<file path="config.mk">
export PLATFORM = asap7
export DESIGN_NAME = gcd_core
export DESIGN_NICKNAME = d
export VERILOG_FILES = /design/src/rtl/gcd_core.sv
export SDC_FILE = /design/constraint.sdc
export NUM_CORES = 1
export LEC_CHECK = 0
export BUFFER_PORTS_ARGS = -buffer_cell BUFx2_ASAP7_75t_R
export CAP_MARGIN = 15
export CORE_MARGIN = 3
export CORE_UTILIZATION = 49
export CORNER = TC
export CTS_CLUSTER_SIZE = 20
export DETAILED_ROUTE_END_ITERATION = 10
export GPL_ROUTABILITY_DRIVEN = 1
export HOLD_SLACK_MARGIN = 8.0
export PLACE_DENSITY = 0.78
export SLEW_MARGIN = 15
export SYNTH_ARGS = -nofsm -noshare
export SYNTH_HDL_FRONTEND = slang
export SYNTH_SLANG_ARGS = --single-unit
</file>
<file path="constraint.sdc">
# times in ps, capacitances in fF
create_clock -name clk_i -period 722 [get_ports clk_i]
set_input_delay 36.1 -clock clk_i [delete_from_list [all_inputs] [get_ports clk_i]]
set_output_delay 36.1 -clock clk_i [all_outputs]
set_load 1 [all_outputs]
</file>
<file path="src/rtl/gcd_core.sv">
// gcd_core: iterative GCD of two unsigned operands by repeated subtraction.
// One request at a time. The result is held in gcd_o, and valid_o pulses for one cycle.
module gcd_core #(
    parameter int unsigned WIDTH = 8
) (
    input  logic             clk_i,
    input  logic             reset_i,   // asynchronous, active low
    input  logic             valid_i,
    input  logic [WIDTH-1:0] a_i,
    input  logic [WIDTH-1:0] b_i,
    output logic [WIDTH-1:0] gcd_o,
    output logic             valid_o
);

    typedef enum logic [1:0] {
        StIdle = 2'b00,
        StCalc = 2'b01,
        StDone = 2'b10
    } state_e;

    state_e           state_q, state_d;
    logic [WIDTH-1:0] a_q, a_d;
    logic [WIDTH-1:0] b_q, b_d;
    logic [WIDTH-1:0] gcd_q, gcd_d;
    logic             valid_q, valid_d;

    // Next-state logic: load in idle, apply one reduction rule per cycle in calc.
    always_comb begin
        state_d = state_q;
        a_d     = a_q;
        b_d     = b_q;
        gcd_d   = gcd_q;
        valid_d = 1'b0;

        case (state_q)
            StIdle: begin
                if (valid_i) begin
                    a_d     = a_i;
                    b_d     = b_i;
                    state_d = StCalc;
                end
            end
            StCalc: begin
                // First match wins; the larger operand is always the minuend.
                if (a_q == '0) begin
                    gcd_d   = b_q;
                    valid_d = 1'b1;
                    state_d = StDone;
                end else if (b_q == '0 || a_q == b_q) begin
                    gcd_d   = a_q;
                    valid_d = 1'b1;
                    state_d = StDone;
                end else if (a_q > b_q) begin
                    a_d = a_q - b_q;
                end else begin
                    b_d = b_q - a_q;
                end
            end
            StDone: begin
                state_d = StIdle;
            end
            default: begin
                state_d = StIdle;
            end
        endcase
    end

    // State and datapath registers, cleared asynchronously.
    always_ff @(posedge clk_i or negedge reset_i) begin
        if (!reset_i) begin
            state_q <= StIdle;
            a_q     <= '0;
            b_q     <= '0;
            gcd_q   <= '0;
            valid_q <= 1'b0;
        end else begin
            state_q <= state_d;
            a_q     <= a_d;
            b_q     <= b_d;
            gcd_q   <= gcd_d;
            valid_q <= valid_d;
        end
    end

    assign gcd_o   = gcd_q;
    assign valid_o = valid_q;

endmodule

</file>
---- After elaboration in Yosys (flattened, before gate mapping) ----
Index checks and enable logic that the tools add are counted.
word-level totals
  register bits ........................... 27
  input bits .............................. 19
  output and inout port bits .............. 9
operators by class
  $add $sub $neg .......................... 2
  magnitude comparators ................... 1
  equality and inequality tests ........... 8
  mux-type cells .......................... 19
  reductions and logical operators ........ 10
operator list
  kind                  count
  $mux W8               10
  $pmux W8 S2           2
  $logic_not A8 Y1      2
  $sub A8 B8 Y8         2
  $ne A2 B2 Y1 const B  5
  $reduce_and A5 Y1     2
  $eq A8 B8 Y1          1
  $gt A8 B8 Y1          1
  $mux W2               3
  $pmux W2 S2           1
  $reduce_and A2 Y1     2
  $reduce_bool A2 Y1    2
  $mux W1               3
  $ne A3 B3 Y1 const B  1
  $eq A2 B1 Y1 const B  1
  $logic_not A2 Y1      1
  $logic_or A1 B1 Y1    1

---- Longest topological paths before layout ----
  depth after elaboration ................. 5
  mapped depth ............................ 11
  depth with buffers taken out ............ 10

---- Worst setup path before layout ----
No wires, ideal clock.
  kind .................................... register to register
  start point ............................. register b_q[0]
  end point ............................... register b_q[0]
  arrival time ............................ 353.2 ps
  setup slack ............................. 350.0 ps
  stages on the path, launching flop included .. 12
  buffers on the path ..................... 2
  period minus slack after synthesis ...... 372.0 ps
  cell sequence ........................... DFFASRHQNx1 > INVx1 > AND2x2 > FAx1 > AO21x1 > AO32x1 > AO21x1 > AO21x1 > BUFx6f > BUFx12f > NAND2x1 > OA21x2
between the ends
  longest elaborated chain between the ends .. 5
  elaborated cells on any way between the ends .. 12
RTL lines
  what                      RTL line  text
  start: declaration        23        logic [WIDTH-1:0] b_q, b_d;
  start signal: assignment  73        b_q <= '0;
  start signal: assignment  79        b_q <= b_d;
  $sub A8 B8 Y8             56        b_d = b_q - a_q;
  $mux W8                   53        end else if (a_q > b_q) begin
  $mux W8                   49        end else if (b_q == '0 || a_q == b_q) begin
  $mux W8                   45        if (a_q == '0) begin
  $pmux W8 S2               35        case (state_q)
Several ways; a longest one is shown, not always the timed one. The select of a mux whose other input is x is not followed.
A chain may end at the register's enable or synchronous reset.

---- Worst setup path in the final report ----
  start point ............................. register b_q[2]
  end point ............................... register b_q[5]
Same word-level chain as after synthesis.

==> results.yml <==
outcome:
  status: "finished, final reports clean"
routing:
  dr.pass1.iters: 4
  routed_via_density: 7.03
  vias: 2420
  avgRoutedWirePerCell_um: 2.03
  wl_um: 698
  post-route-drc-count: 0
  drt_iter0_drc: 81
  ant_nets: 0
worst_setup_path:
  reg2reg_from: "b_q[2]$_DFFE_PN0P_"
  crit_required_ps: 756
  max_stage_delay_ps: 108
  critPathKind: "reg -> reg"
  crit_family: "compound AO/OA/AOI/OAI gates"
  critPathCaptureType: "register"
  r2r-end: "b_q[5]$_DFFE_PN0P_"
  cpMaxStageDelayCell: "DFFASRHQNx1"
  cp.arrival_ps: 456
  startpoint_type: "register"
  worstRegToRegCells: 7
  r2r_slack_ps: 300
  cp_cell_sequence: "XOR2x2 -> OR4x1 -> OR4x1 -> AOI21x1 -> AO21x1 -> AOI21x1 -> OAI22x1"
  crit_fanout: 16
  critical_path_buf_inv_count: 0
sta:
  skew_ps: 5.50
  finalCritPeriodShare: 0.584
  max_slew_margin: 0.457
  finalHoldViolCount: 0
  fmaxAchievable_ghz: 2.37
  setup_viol_count_final: 0
  min_period_ps: 422
  fin_tns_setup_ps: 0
  worst_pin_slew_ps: 174
  rsz0062_at_grt: "false"
  worst_hold_slack_ps: 7.59
  finalMaxSlewViolations: 0
yosys:
  synth_compound_area_frac: 0.283
  synth_seq_cells: 27
  yosys.area_share.simple: 0.195
  synth_area_per_cell_um2: 0.136
  synth_comb_area_leader: "compound AO/OA/AOI/OAI gates"
  ys_seq_area_frac: 0.309
  synth_warnings: 1
  synth_xor_area_frac: 0.0779
  synth_ff_type: "DFFASRHQNx1"
  ys_types: 38
  synth_area_um2: 33.1
  syn_inst: 244
  synthAdderAreaFrac: 0.0440
  async_reset_ff_frac: 1.00
placed_design:
  gp_congestion: 0.517
  dpl.hpwl_um: 534
  place_inst: 339
  port_buffers: 27
finish:
  drive_gt1_frac: 0.364
  final_cells: 344
  synthToLayoutAreaGrowth_pct: 10.3
  num_antenna_cells: 0
  nets: 308
  fillers: 357
  layout_commonest_cell: "BUFx2"
  final_cell_mix: "BUFx2 (32), DFFASRHQNx1 (27), TIEHIx1 (27)"
floorplanning:
  rows: 29
  core-area_um2: 63.8
  fp.dieH_um: 14.2
  dieArea_um2: 202
  die_w_um: 14.2
  initial_core_util: 0.519
  io_pins: 28
clock_tree:
  cts_hold_buf: 1
  cts_root_buffer: "BUFx2"
  cts_buffer_depth: 2
  tritoncts: "done"
  clock_latency_ps: 53
  cts_buffers: 3
  cts_max_level: 1
  cts_resized: 0
  path_clk_slew_ps: 46
  post_cts.repair.setup_buffers: 0
  cts_sinks: 27
grt:
  grt_max_degree: 28
  grt.total_usage: 0.0417
  grt_first_pass_wirelength_um: 1090
  busiest_layer: "M2"
  grt_use_m3: 0.0814
  overflow: 0
  grt_pass1_vias: 2227
  grtUsagem4: 0.0151
  use_m2: 0.0893
flow_run:
  maxCapViolations: 0
hold_path:
  hold_path_class: "in -> async"
## synthesized netlist by cell type, types with 5 or more instances
cell type    number  area [µm²]
NOR2x1            6       0.525
AO221x1           6       0.875
XNOR2x2           9        1.44
NAND2x1          25        2.19
AND2x2            9       0.787
BUFx6f            5       0.729
AO21x1           15        1.31
BUFx2             9       0.656
XOR2x2            6       0.962
AND4x1            5       0.510
DFFASRHQNx1      27        10.2
MAJx2             8        1.05
AND3x1           11       0.962
OA211x2           8       0.933
INVx1            25        1.09
OA21x2           20        2.04
AOI21x1          12        1.40
## per-stage QoR
stage	util	worst slack (ps)	area, µm²
after floorplan	-	350	34.3
after global placement	0.567	313	36.2
after detailed placement	0.567	308	36.2
after CTS	0.573	301	36.6
after global routing	0.573	289	36.6
final	0.573	300	36.6
## cell type report
class	count	area (µm²)	share of cell area
multi-input combinational	173	19.9	0.544
sequential	27	10.2	0.280
timing repair buffer	28	2.04	0.0558
tap	58	1.69	0.0463
inverter	27	1.24	0.0339
tie	27	1.18	0.0323
clock buffer	4	0.292	0.00798
## cells by family (layout without fill, tap and decap cells)
group	Yosys count	count (layout)
AO/OA/AOI/OAI	78	78
XOR/XNOR	16	16
adder cells (fa/ha/maj)	10	10
buffers and inverters	43	59
flip-flops	27	27
other	1	27
AND/OR/NAND/NOR	69	69
## per-layer routing
layer  vias to the layer above  wire [µm]
M1                         899          -
M7                           -          0
M2                        1349        250
M3                         146        329
M4                          26         79
M5                           0         38
M6                           0          0
## how the worst max path moves through the flow
stage / start / to / slack, ps / cells past startpoint
after floorplan: b_q[0]$_DFFE_PN0P_ / b_q[0]$_DFFE_PN0P_ / 350 / 11
after global placement: b_q[0]$_DFFE_PN0P_ / b_q[2]$_DFFE_PN0P_ / 313 / 9
after detailed placement: b_q[0]$_DFFE_PN0P_ / b_q[1]$_DFFE_PN0P_ / 308 / 9
after CTS: b_q[0]$_DFFE_PN0P_ / b_q[4]$_DFFE_PN0P_ / 301 / 9
after global routing: b_q[0]$_DFFE_PN0P_ / b_q[7]$_DFFE_PN0P_ / 289 / 9
final: b_q[2]$_DFFE_PN0P_ / b_q[5]$_DFFE_PN0P_ / 300 / 7
## registers in the layout, summed over array words and instances, names as in the netlist
signal,cells
valid_o,1
a_q,8
gcd_o,8
state_q,2
b_q,8
Power is left out: the tool's default activity adds up to more than one toggle a clock period on the data nets, which glitch-free logic cannot reach.
